**src/rtl/imm_pkg.sv**
```systemverilog
// Types and constants shared by the immediate encoder/loader and the core's immediate decoder.
package imm_pkg;

  typedef enum logic [2:0] {
    IMM_I = 3'b000,
    IMM_B = 3'b010
  } imm_src_t;

  localparam int I_MIN = -2048;
  localparam int I_MAX = 2047;
  localparam int B_MIN = -4096;
  localparam int B_MAX = 4094;

  localparam logic [1:0] ST_IDLE = 2'd0;
  localparam logic [1:0] ST_RUN  = 2'd1;
  localparam logic [1:0] ST_FULL = 2'd2;

  // Decoder-side view of the same field layout; encoder output must round-trip through this.
  function automatic logic [31:0] imm_decode(input logic [31:0] instr, input logic [2:0] src);
    logic [31:0] res;
    res = '0;
    case (src)
      IMM_I:   res = {{20{instr[31]}}, instr[31:20]};
      IMM_B:   res = {{19{instr[31]}}, instr[31], instr[7], instr[30:25], instr[11:8], 1'b0};
      default: res = '0;
    endcase
    return res;
  endfunction

endpackage

```
**src/rtl/imm_encoder_loader_if.sv**
```systemverilog
// Request handshake carrying an instruction template and the immediate to scatter into it.
interface imm_encoder_loader_if #(
  parameter int address_width = 32
);
  logic                     in_valid;
  logic                     in_ready;
  logic [2:0]               ImmSrc;
  logic [address_width-1:0] imm;
  logic [address_width-1:0] base;

  modport master (output in_valid, ImmSrc, imm, base, input in_ready);
  modport slave  (input in_valid, ImmSrc, imm, base, output in_ready);
endinterface

```
**src/rtl/imm_encoder_loader_encode.sv**
```systemverilog
// Combinational immediate scatter: places imm into I- or B-type fields of base and flags legality.
module imm_encode
  import imm_pkg::*;
#(
  parameter int address_width = 32
) (
  input  logic [address_width-1:0]        base,
  input  logic signed [address_width-1:0] imm,
  input  logic [2:0]                      ImmSrc,
  output logic [address_width-1:0]        word,
  output logic                            legal
);

  function automatic logic i_in_range(input logic signed [address_width-1:0] v);
    return (v >= I_MIN) && (v <= I_MAX);
  endfunction

  // B offsets are halfword-aligned; bit 0 has no field in the instruction.
  function automatic logic b_in_range(input logic signed [address_width-1:0] v);
    return (v[0] == 1'b0) && (v >= B_MIN) && (v <= B_MAX);
  endfunction

  always_comb begin
    word  = base;
    legal = 1'b0;
    case (ImmSrc)
      IMM_I: begin
        word[31:20] = imm[11:0];
        legal       = i_in_range(imm);
      end
      IMM_B: begin
        word[31]    = imm[12];
        word[30:25] = imm[10:5];
        word[11:8]  = imm[4:1];
        word[7]     = imm[11];
        legal       = b_in_range(imm);
      end
      default: begin
        word  = base;
        legal = 1'b0;
      end
    endcase
  end

endmodule

```
**src/rtl/imm_encoder_loader.sv**
```systemverilog
// Program loader: encodes immediates into instruction templates and writes them to consecutive words.
module imm_encoder_loader
  import imm_pkg::*;
#(
  parameter int                     address_width = 32,
  parameter int                     mem_words     = 256,
  parameter logic [address_width-1:0] start_addr  = '0
) (
  input  logic                             clk,
  input  logic                             rst,
  input  logic                             start,
  imm_encoder_loader_if.slave              req,
  output logic                             wr_en,
  output logic [address_width-1:0]         wr_addr,
  output logic [address_width-1:0]         wr_data,
  output logic [$clog2(mem_words):0]       count,
  output logic                             err,
  output logic                             full
);

  localparam int              CW   = $clog2(mem_words) + 1;
  localparam logic [CW-1:0]   LAST = CW'(mem_words - 1);

  logic [1:0]               state;
  logic                     xfer_p0;
  logic [address_width-1:0] enc_word_p0;
  logic                     enc_legal_p0;

  assign req.in_ready = (state == ST_RUN) & ~start;
  assign xfer_p0      = req.in_valid & req.in_ready;
  assign full         = (state == ST_FULL);

  imm_encode #(
    .address_width(address_width)
  ) u_encode (
    .base   (req.base),
    .imm    (req.imm),
    .ImmSrc (req.ImmSrc),
    .word   (enc_word_p0),
    .legal  (enc_legal_p0)
  );

  // p0 -> p1: accepted request becomes a registered write one cycle later
  always_ff @(posedge clk) begin
    if (rst) begin
      state   <= ST_IDLE;
      count   <= '0;
      err     <= 1'b0;
      wr_en   <= 1'b0;
      wr_addr <= '0;
      wr_data <= '0;
    end else if (start) begin
      state <= ST_RUN;
      count <= '0;
      err   <= 1'b0;
      wr_en <= 1'b0;
    end else begin
      wr_en <= 1'b0;
      if (xfer_p0) begin
        if (enc_legal_p0) begin
          wr_en   <= 1'b1;
          wr_addr <= start_addr + (address_width'(count) << 2);
          wr_data <= enc_word_p0;
          count   <= count + 1'b1;
          if (count == LAST) begin
            state <= ST_FULL;
          end
        end else begin
          err <= 1'b1;
        end
      end
    end
  end

endmodule
```
**src/flat_wrapper.sv**
```systemverilog
// flat-port wrapper written by rule: the top's interface ports become plain ports
module imm_encoder_loader_flat import imm_pkg::*;
#(
  parameter int                     address_width = 32,
  parameter int                     mem_words     = 256,
  parameter logic [address_width-1:0] start_addr  = '0
)
  (clk, rst, start, wr_en, wr_addr, wr_data, count, err, full, req_in_valid, req_ImmSrc, req_imm, req_base, req_in_ready);
  imm_encoder_loader_if #(.address_width(address_width)) req_i ();
  input  logic clk;
  input  logic rst;
  input  logic start;
  output logic wr_en;
  output logic [address_width-1:0] wr_addr;
  output logic [address_width-1:0] wr_data;
  output logic [$clog2(mem_words):0] count;
  output logic err;
  output logic full;
  input wire logic [$bits(req_i.in_valid)-1:0] req_in_valid;
  input wire logic [$bits(req_i.ImmSrc)-1:0] req_ImmSrc;
  input wire logic [$bits(req_i.imm)-1:0] req_imm;
  input wire logic [$bits(req_i.base)-1:0] req_base;
  output wire logic [$bits(req_i.in_ready)-1:0] req_in_ready;
  assign req_i.in_valid = req_in_valid;
  assign req_i.ImmSrc = req_ImmSrc;
  assign req_i.imm = req_imm;
  assign req_i.base = req_base;
  assign req_in_ready = req_i.in_ready;
  imm_encoder_loader #(.address_width(address_width), .mem_words(mem_words), .start_addr(start_addr)) u_core (.clk(clk), .rst(rst), .start(start), .req(req_i), .wr_en(wr_en), .wr_addr(wr_addr), .wr_data(wr_data), .count(count), .err(err), .full(full));
endmodule
```
**config.mk**
```make
export PLATFORM = ihp-sg13g2
export DESIGN_NAME = imm_encoder_loader_flat
export DESIGN_NICKNAME = d
export VERILOG_FILES = /design/src/rtl/imm_pkg.sv /design/src/rtl/imm_encoder_loader_if.sv /design/src/rtl/imm_encoder_loader_encode.sv /design/src/rtl/imm_encoder_loader.sv /design/src/flat_wrapper.sv
export SDC_FILE = /design/constraint.sdc
export NUM_CORES = 1
export LEC_CHECK = 0
export CELL_PAD_IN_SITES_DETAIL_PLACEMENT = 1
export CELL_PAD_IN_SITES_GLOBAL_PLACEMENT = 2
export CORE_ASPECT_RATIO = 2
export CORE_MARGIN = 17
export CORE_UTILIZATION = 35
export DETAILED_ROUTE_END_ITERATION = 7
export DONT_BUFFER_PORTS = 1
export PLACE_DENSITY_LB_ADDON = 0.1
export SETUP_SLACK_MARGIN = 0.05
export SYNTH_ARGS = -nofsm -noshare
export SYNTH_HDL_FRONTEND = slang
export SYNTH_HIERARCHICAL = 1
export SYNTH_SLANG_ARGS = --single-unit
```
**constraint.sdc**
```tcl
create_clock -name clk -period 4.99 [get_ports clk]
set_input_delay 1.2475 -clock clk [delete_from_list [all_inputs] [get_ports clk]]
set_output_delay 1.2475 -clock clk [all_outputs]
set_load 0.01 [all_outputs]
```
# Word-level counts from Yosys, hierarchy flattened

Index checks and enable logic that the tools add are counted.

Bits in registers: 54
Output and inout port bits: 77
Logic and storage cells: 45
Bits of input ports: 71

Equality and inequality tests: 4
Order comparisons: 4
Reduce and logical (&&, ||, !) cells: 14
Bitwise operators: 6
Mux-type cells: 9
Add/subtract/negate cells: 1

Operators by type and width:

| operator               | number |
|---|---|
| $ge A32 B12 Y1 const B | 1 |
| $ge A32 B13 Y1 const B | 1 |
| $le A32 B12 Y1 const B | 1 |
| $le A32 B13 Y1 const B | 1 |
| $pmux W7 S2            | 1 |
| $mux W5                | 2 |
| $add A9 B1 Y9 const B  | 1 |
| $eq A9 B8 Y1 const B   | 1 |
| $reduce_and A3 Y1      | 3 |
| $reduce_bool A2 Y1     | 3 |
| $mux W1                | 5 |
| $not A1 Y1             | 4 |
| $reduce_and A2 Y1      | 2 |
| $eq A3 B2 Y1 const B   | 1 |
| $logic_and A1 B1 Y1    | 3 |
| $logic_not A3 Y1       | 1 |
| $reduce_or A3 Y1       | 1 |
| $and A1 B1 Y1          | 2 |
| $eq A2 B1 Y1 const B   | 1 |
| $eq A2 B2 Y1 const B   | 1 |
| $pmux W1 S2            | 1 |
| $reduce_or A2 Y1       | 1 |

# Depth between registers and ports, before layout

Gate-level depths: netlist of run 1.

Word-level depth: 7
Mapped depth: 10
Mapped depth without buffers: 8

# By module

The synthesis of run 1 kept the hierarchy.

By module, submodules not included:

| module             | cells an instance | seq. area each (um2) | instances | area each (um2) |
|---|---|---|---|---|
| imm_encoder_loader | 276               | 2645.4               | 1         | 4929.7 |
| imm_encode         | 56                | 0.0                  | 1         | 671.3 |

# Worst setup path after synthesis of run 1

Ideal clock, no wire load.

Kind: input to register
Start: input port req_imm[12]
End: register u_core.count[4]
Stages: 9
Buffers on the path: 1
Data arrival time: 2.479 ns
Setup time: 0.127 ns
Path slack: 2.383 ns
Data required time: 4.863 ns
Path through: nor4_1 > and4_1 > a22oi_1 > nor4_1 > nand4_1 > or4_2 > buf_4 > or4_1 > o21ai_1

Longest elaborated chain between the ends: 5
Elaborated cells between the ends (all ways): 9
Classes of those cells: 4 x order compare; 1 x mux; 4 x reduce/logical

Ends and longest elaborated chain:

| what                                   | line                            | text |
|---|---|---|
| start: declaration                     | flat_wrapper.sv:21              | `input wire logic [$bits(req_i.imm)-1:0] req_imm;` |
| $ge A32 B13 Y1                         | imm_encoder_loader_encode.sv:20 | `return (v[0] == 1'b0) && (v >= B_MIN) && (v <= B_MAX);` |
| $logic_and A1 B1 Y1 (2 in series)      | imm_encoder_loader_encode.sv:20 |  |
| $pmux W1 S2 (*)                        | imm_encoder_loader_encode.sv:26 | `case (ImmSrc)` |
| named net u_core.enc_legal_p0          | imm_encoder_loader.sv:27        | `logic enc_legal_p0;` |
| $reduce_and A2 Y1 (no source line) (*) | --                              |  |
| end signal: assignment                 | imm_encoder_loader.sv:64        | `count <= count + 1'b1;` |
| end: declaration                       | imm_encoder_loader.sv:16        | `output logic [$clog2(mem_words):0] count,` |

Mark *: on every way through the listed nets, which the timed path passes. The rest lies on a longest branch.
A chain may end at the register's enable or synchronous reset.

# Final worst setup path of run 1

Start: input port req_imm[12]
End: register u_core.wr_addr[10]

Longest elaborated chain between the ends: 5
Elaborated cells between the ends (all ways): 9
Classes of those cells: 4 x order compare; 1 x mux; 4 x reduce/logical

Ends and longest elaborated chain:

| what                                   | line                            | text |
|---|---|---|
| $ge A32 B13 Y1                         | imm_encoder_loader_encode.sv:20 |  |
| $logic_and A1 B1 Y1 (2 in series)      | imm_encoder_loader_encode.sv:20 |  |
| $pmux W1 S2 (*)                        | imm_encoder_loader_encode.sv:26 |  |
| named net u_core.enc_legal_p0          | imm_encoder_loader.sv:27        |  |
| $reduce_and A3 Y1 (no source line) (*) | --                              |  |
| end signal: assignment                 | imm_encoder_loader.sv:62        | `wr_addr <= start_addr + (address_width'(count) << 2);` |
| end: declaration                       | imm_encoder_loader.sv:14        | `output logic [address_width-1:0] wr_addr,` |

Marks and branches as above.

==> metrics.txt, run 1 <==
maximum capacitance violations=0; Metal4 GRT Util=0; clock root buffer=buf_8; synthesized cell area=5601 um^2; maximum root-to-sink buffer count=2; outcome=finished, final reports clean; Least-Margin Pin Slew=between 0.3 and 0.4 ns; Cell Pwr Density=142.7 nW/um^2; ordered cell list for the critical path=nor4_1 > and4_1 > a22oi_1 > nor4_1 > nand2_1 > nor3_2 > buf_1 > buf_1 > buf_1 > nand2_2 > a21oi_2; RSZ-0062 raised after global routing=no; antenna cells=0; Yosys warnings=5; R2R Path Start=u_core/state[0]; Core ar.=~15000 um^2; GR Overflow Total=0; Netlist cell types=34; largest net degree at the start of global routing=46; worst r2r path cells=7; Top-Level Pins=between 100 and 150; initial antenna violation count=0; Yosys reg bits=54; register area=2645 um^2; Layout area overhead=6.868%; Critical Path Stages=11; Hold Vio Cnt, Final=0; setup_tns=0 ns; Post-CTS Resized=0; GRT Metal3 Usage=0.1049; layout cell share with drive strength beyond 1=0.2718; WHS Path Cells=2; register area share after synthesis=0.4723; Antenna Violating Nets Remaining=0; Yosys top cell area share=0.4723; Post-Syn Instances=about 330; Metal2 Resource Use GR=0.1756; input/output buffers=0; flop-to-flop setup slack=3.42 ns; Synth area leader=dfrbpq_1; top cells by area, synth=dfrbpq_1 47%, a21oi_2 10%, nand2_2 8.2%, nand2_1 6.2%, buf_1 5.6%; top-count cell post-synth=dfrbpq_1; Die Area=26280 um^2; Pwr Total=0.8541 mW; CP max stage cell=nor3_2; routability cong.=around 0.64; pins over their fanout limit=0; GRT Total Usage=0.06778; Slew headroom=0.8632; final slew viol count=0; Die Wd=123.5 um; vias in the first global route=2324; Crit path required time=approximately 5 ns; clk_skew=~0.0025 ns; min-delay src=u_core/state[1]; Post-CTS Setup Inserts=0; family with the most delay on the worst path=simple AND/OR/NAND/NOR gates; Peak VDD IR=between 1500 and 2000 uV; syn_area_per_cell=approximately 17 um^2; slowest stage delay, CP=~0.26 ns; CTS tree=done; final worst path period share=0.6182; DR iter-0 viols=roughly 110; CTS Buf Count=9; Detailed Routing Iterations Pass 1=4; Leak=~580 nW; CP Max Fanout=7; final setup violation count=0; gr busiest metal=Metal2; Final Critical Period=3.085 ns; Post-CTS Hold Buffers=0; Die Ht=212.9 um; worst skew pair latency=between 0.15 and 0.2 ns; vias per cell=~5.6; Critical Path Most Common Cell=buf_1; Worst-path clk slew=roughly 0.03 ns; tapcell count=0; Min-Delay Endpoint=u_core/state[1]; worst path arrival time=between 3 and 4 ns; DR vias=~2100; Detailed Place HPWL=between 10 and 15 mm; # clock sinks=54; first-pass GRT wire length=between 15 and 20 mm; Synth top cells by count=54 x dfrbpq_1, 48 x nand2_1, 43 x buf_1; FF-to-FF End=u_core/wr_addr[10]; CP endpoint kind=flop; DRC viols=0; Buf+Inv Stages, Crit Path=3; CP startpoint kind=input port; Highest Clock Rate=around 320 MHz; Total Nets Final=450; num rows=46; Multi-input gate area=roughly 2400 um^2; Most used DFF post-synth=dfrbpq_1; Initial Util=0.3627; WL final=about 13 mm; H-tree depth=3; FILL cells=1101; Avg WL per Cell=between 30 and 40 um; Hold WC Path Type=reg2reg; Setup CP Type=in2reg
==> per-stage QoR <==
stage	area (um^2)	hold WS, ns	cells	setup WS [ns]	util
after floorplan	6145	0.2971	407	2.383	-
after global placement	5763	0.3120	368	1.801	0.3732
after detailed placement	5763	0.3175	368	1.674	0.3732
after CTS	5986	0.3300	379	1.851	0.3877
after global routing	5986	0.3555	379	1.622	0.3877
final	5986	0.3294	379	1.905	0.3877
==> per-layer routing <==
layer / part of all wire / routed length (um) / up-vias
Metal1: - / - / 1137
Metal2: 0.53 / 6756 / 957
Metal3: 0.46 / 5797 / 24
Metal4: 0.014 / 181 / 0
Metal5: 0 / 0 / -
==> area by class of cell <==
class	instances	area share
clock buffer	9	0.03547
timing repair buffer	15	0.01819
inverter	5	0.004547
sequential	54	0.4420
tie	77	0.09336
clock inverter	2	0.001819
multi-input combinational	217	0.4047
==> tightest hold or removal path, cell delays in order (launching register included) <==
cell and delay [ns]:
dfrbpq_1 0.18, inv_1 0.05, o21ai_1 0.06
==> cell families (layout without fill, tap and decap cells) <==
family / Yosys count / count (layout) / share of synthesized area
and+or+nand+nor: 146 / 146 / 0.2459
muxes: 17 / 17 / 0.05701
AOI/OAI and AO/OA: 51 / 51 / 0.1218
other: 2 / 77 / 0.002592
DFF: 54 / 54 / 0.4723
buffers and inverters: 59 / 31 / 0.09265
xor gates and xnor gates: 3 / 3 / 0.007775
==> flip-flops by register name, summed over array words and instances, names as in the netlist <==
register        flops
u_core/count        9
u_core/err          1
u_core/state        2
u_core/wr_addr      9
u_core/wr_data     32
u_core/wr_en        1
==> how the worst max path moves through the flow <==
stage / start / end / slack, ns
CTS: req_imm[12] / u_core/wr_addr[10] / 1.85
finish: req_imm[12] / u_core/wr_addr[10] / 1.91
global placement: req_imm[12] / u_core/wr_addr[7] / 1.80
global route: req_imm[24] / u_core/wr_addr[10] / 1.62
floorplan: req_imm[12] / u_core/count[4] / 2.38
detailed placement: req_imm[12] / u_core/wr_addr[10] / 1.67
==> placed cells by master (no fill, tap or decap), types with 2 or more instances in the layout <==
cell,count
a21oi_1,3
nor2_1,16
buf_8,9
dfrbpq_1,54
inv_1,7
nand2_2,42
nor3_2,2
nand2_1,48
xnor2_1,3
nor3_1,3
mux2_2,6
or2_1,2
buf_1,15
and2_1,4
nand4_1,7
nor2b_1,2
tiehi,54
nand2b_1,2
a21oi_2,40
o21ai_1,7
mux2_1,11
or4_1,5
nor4_1,7
tielo,23
==> where the power goes <==
group | internal (mW) | switching [mW]
registers | 0.586 | 0.000617
logic | 0.00908 | 0.0171
clock network | 0.134 | 0.107
total | 0.729 | 0.124
Note: power is estimated with default switching activity, not from simulation.
==> run 2, diff against run 1 <==
- clock period: 4.99 -> 2.65 ns (I/O delays scaled with it)
==> metrics.txt, run 2 (same netlist as run 1, synthesis figures left out) <==
Multi-input gate area=2422 um^2 (unchanged); largest net degree at the start of global routing=46 (unchanged); DRC viols=0 (unchanged); Highest Clock Rate=455.5 MHz; final setup violation count=0 (unchanged); Setup CP Type=in2reg; register area=2645 um^2 (unchanged); num rows=46 (unchanged); CP startpoint kind=input port; DR iter-0 viols=77 (-31%); Final Critical Period=roughly 2.2 ns; Hold Vio Cnt, Final=0 (unchanged); RSZ-0062 raised after global routing=no; WL final=12.90 mm (+1.3%); final cell count without fillers=382 (+0.79%); Initial Util=0.3627 (unchanged); PnR worst setup slack=0.4546 ns (-1.451 ns); clk_skew=0.002156 ns (-0.0003469 ns); CTS tree=done; maximum capacitance violations=0 (unchanged); Post-CTS Resized=0 (unchanged); GR Overflow Total=0 (unchanged); vias in the first global route=2337 (+0.56%); most frequent cells in the layout=54 x dfrbpq_1, 54 x tiehi, 48 x nand2_1, 42 x nand2_2, 40 x a21oi_2; CTS Buf Count=9 (unchanged); Detailed Routing Iterations Pass 1=5 (+1); Flop pwr share=0.687 (about the same); post-route cell area=6015 um^2 (+0.48%); first-pass GRT wire length=18.98 mm (+1.3%); Gate power share=0.031 (about the same); Crit path required time=2.70 ns (-2.35 ns); Die Wd=123.5 um (unchanged); Post-Place Worst Slack=0.2640 ns (-1.410 ns); largest registers=u_core/wr_data: 32 flops, u_core/count: 9 flops, u_core/wr_addr: 9 flops; tapcell count=0 (unchanged); input/output buffers=0 (unchanged); Post-CTS Setup Inserts=0 (unchanged); H-tree depth=3 (unchanged); Worst-path clk slew=0.03 ns (about the same); Die Ht=212.9 um (unchanged); worst path arrival time=2.25 ns (-0.89 ns); Clk pwr share=0.283 (about the same); Final Util=0.3895 (+0.001880); Leak=576.4 nW (-0.64%); clock root buffer=buf_8; Post-Place Cells=371 (+0.82%); GRT Total Usage=0.06835 (+0.0005780); CP endpoint kind=flop; Switch Pwr=0.2352 mW (+89%); pins over their fanout limit=0 (unchanged); Post-CTS Hold Buffers=0 (unchanged); setup_tns=0 ns (unchanged); Layout area overhead=7.386%; final worst path period share=0.8284; Detailed Place HPWL=10.61 mm (+2.3%); maximum root-to-sink buffer count=2 (unchanged); DR vias=2128 (+0.47%); FILL cells=1099 (-0.18%); CP Max Fanout=7 (unchanged); Hold WC Path Type=reg2reg; vias per cell=5.571 (-0.32%); layout cell share with drive strength beyond 1=0.2801 (+0.008337); outcome=finished, final reports clean; Least-Margin Pin Slew=0.3168 ns (-0.02617 ns); Peak VDD IR=1458 uV (-10%); worst skew pair latency=0.18 ns (about the same); final slew viol count=0 (unchanged); Pwr Total=1.609 mW (+88%); tightest hold margin=0.3348 ns (+0.005414 ns); Largest register FFs=32 (unchanged); Placement Cell Area=5792 um^2 (+0.50%); Die Area=26280 um^2 (unchanged); Core ar.=15440 um^2 (unchanged); Top-Level Pins=148 (unchanged); Slew headroom=0.8736 (+0.01043); Cell Pwr Density=267.5 nW/um^2 (+87%); Int Pwr=1.373 mW (+88%); Most flops, register=u_core/wr_data; antenna cells=0 (unchanged); switching share of power=0.1462 (+0.0007909); Total Nets Final=453 (+0.67%); # clock sinks=54 (unchanged); initial antenna violation count=0 (unchanged); routability cong.=0.6408 (+0.68%); Avg WL per Cell=33.77 um (+0.49%); Antenna Violating Nets Remaining=0 (unchanged)
run 2: area by class of cell:
| class | instances | share of cell area |
|---|---|---|
| Multi-Input combinational cell | 217 | 0.4027 |
| Sequential cell | 54 | 0.4398 |
| Tie cell | 77 | 0.09291 |
| Clock buffer | 9 | 0.03529 |
| Inverter | 5 | 0.004525 |
| Timing Repair Buffer | 18 | 0.02293 |
| Clock inverter | 2 | 0.001810 |
run 2: critical path, cell delays in order:
cell	delay, ns
nor4_1	0.21
and4_1	0.22
a22oi_1	0.07
nor4_1	0.24
nand4_1	0.20
or4_2	0.28
buf_1	0.15
or4_1	0.18
o21ai_1	0.04
run 2: worst paths after layout:
check / startpoint / endpoint / slack [ns] / cells past startpoint
worst max-delay path: req_imm[12] / u_core/count[4] / 0.45 / 9
worst min-delay path: u_core/state[1] / u_core/state[1] / 0.33 / 2
worst max register to register: u_core/count[1] / u_core/count[4] / 1.43 / 5
worst min register to register: u_core/state[1] / u_core/state[1] / 0.33 / 2
run 2: power by group through the flow:
stage / combinational, mW / sequential (mW) / clock [mW]
detailed placement: 0.0464 / 1.12 / 0
floorplan: 0.0614 / 1.12 / 0
global route: 0.0559 / 1.10 / 0.502
finish: 0.0493 / 1.10 / 0.455
global placement: 0.0461 / 1.12 / 0
CTS: 0.0468 / 1.10 / 0.477
run 2: routing by layer:
layer   global-route usage  part of all wire  up-vias  wire length (um)
Metal4                   0            0.0063        0                81
Metal5                   0                 0        -                 0
Metal2              0.1791              0.55      959              7097
Metal1                   -                 -     1139                 -
Metal3              0.1043              0.44       30              5720
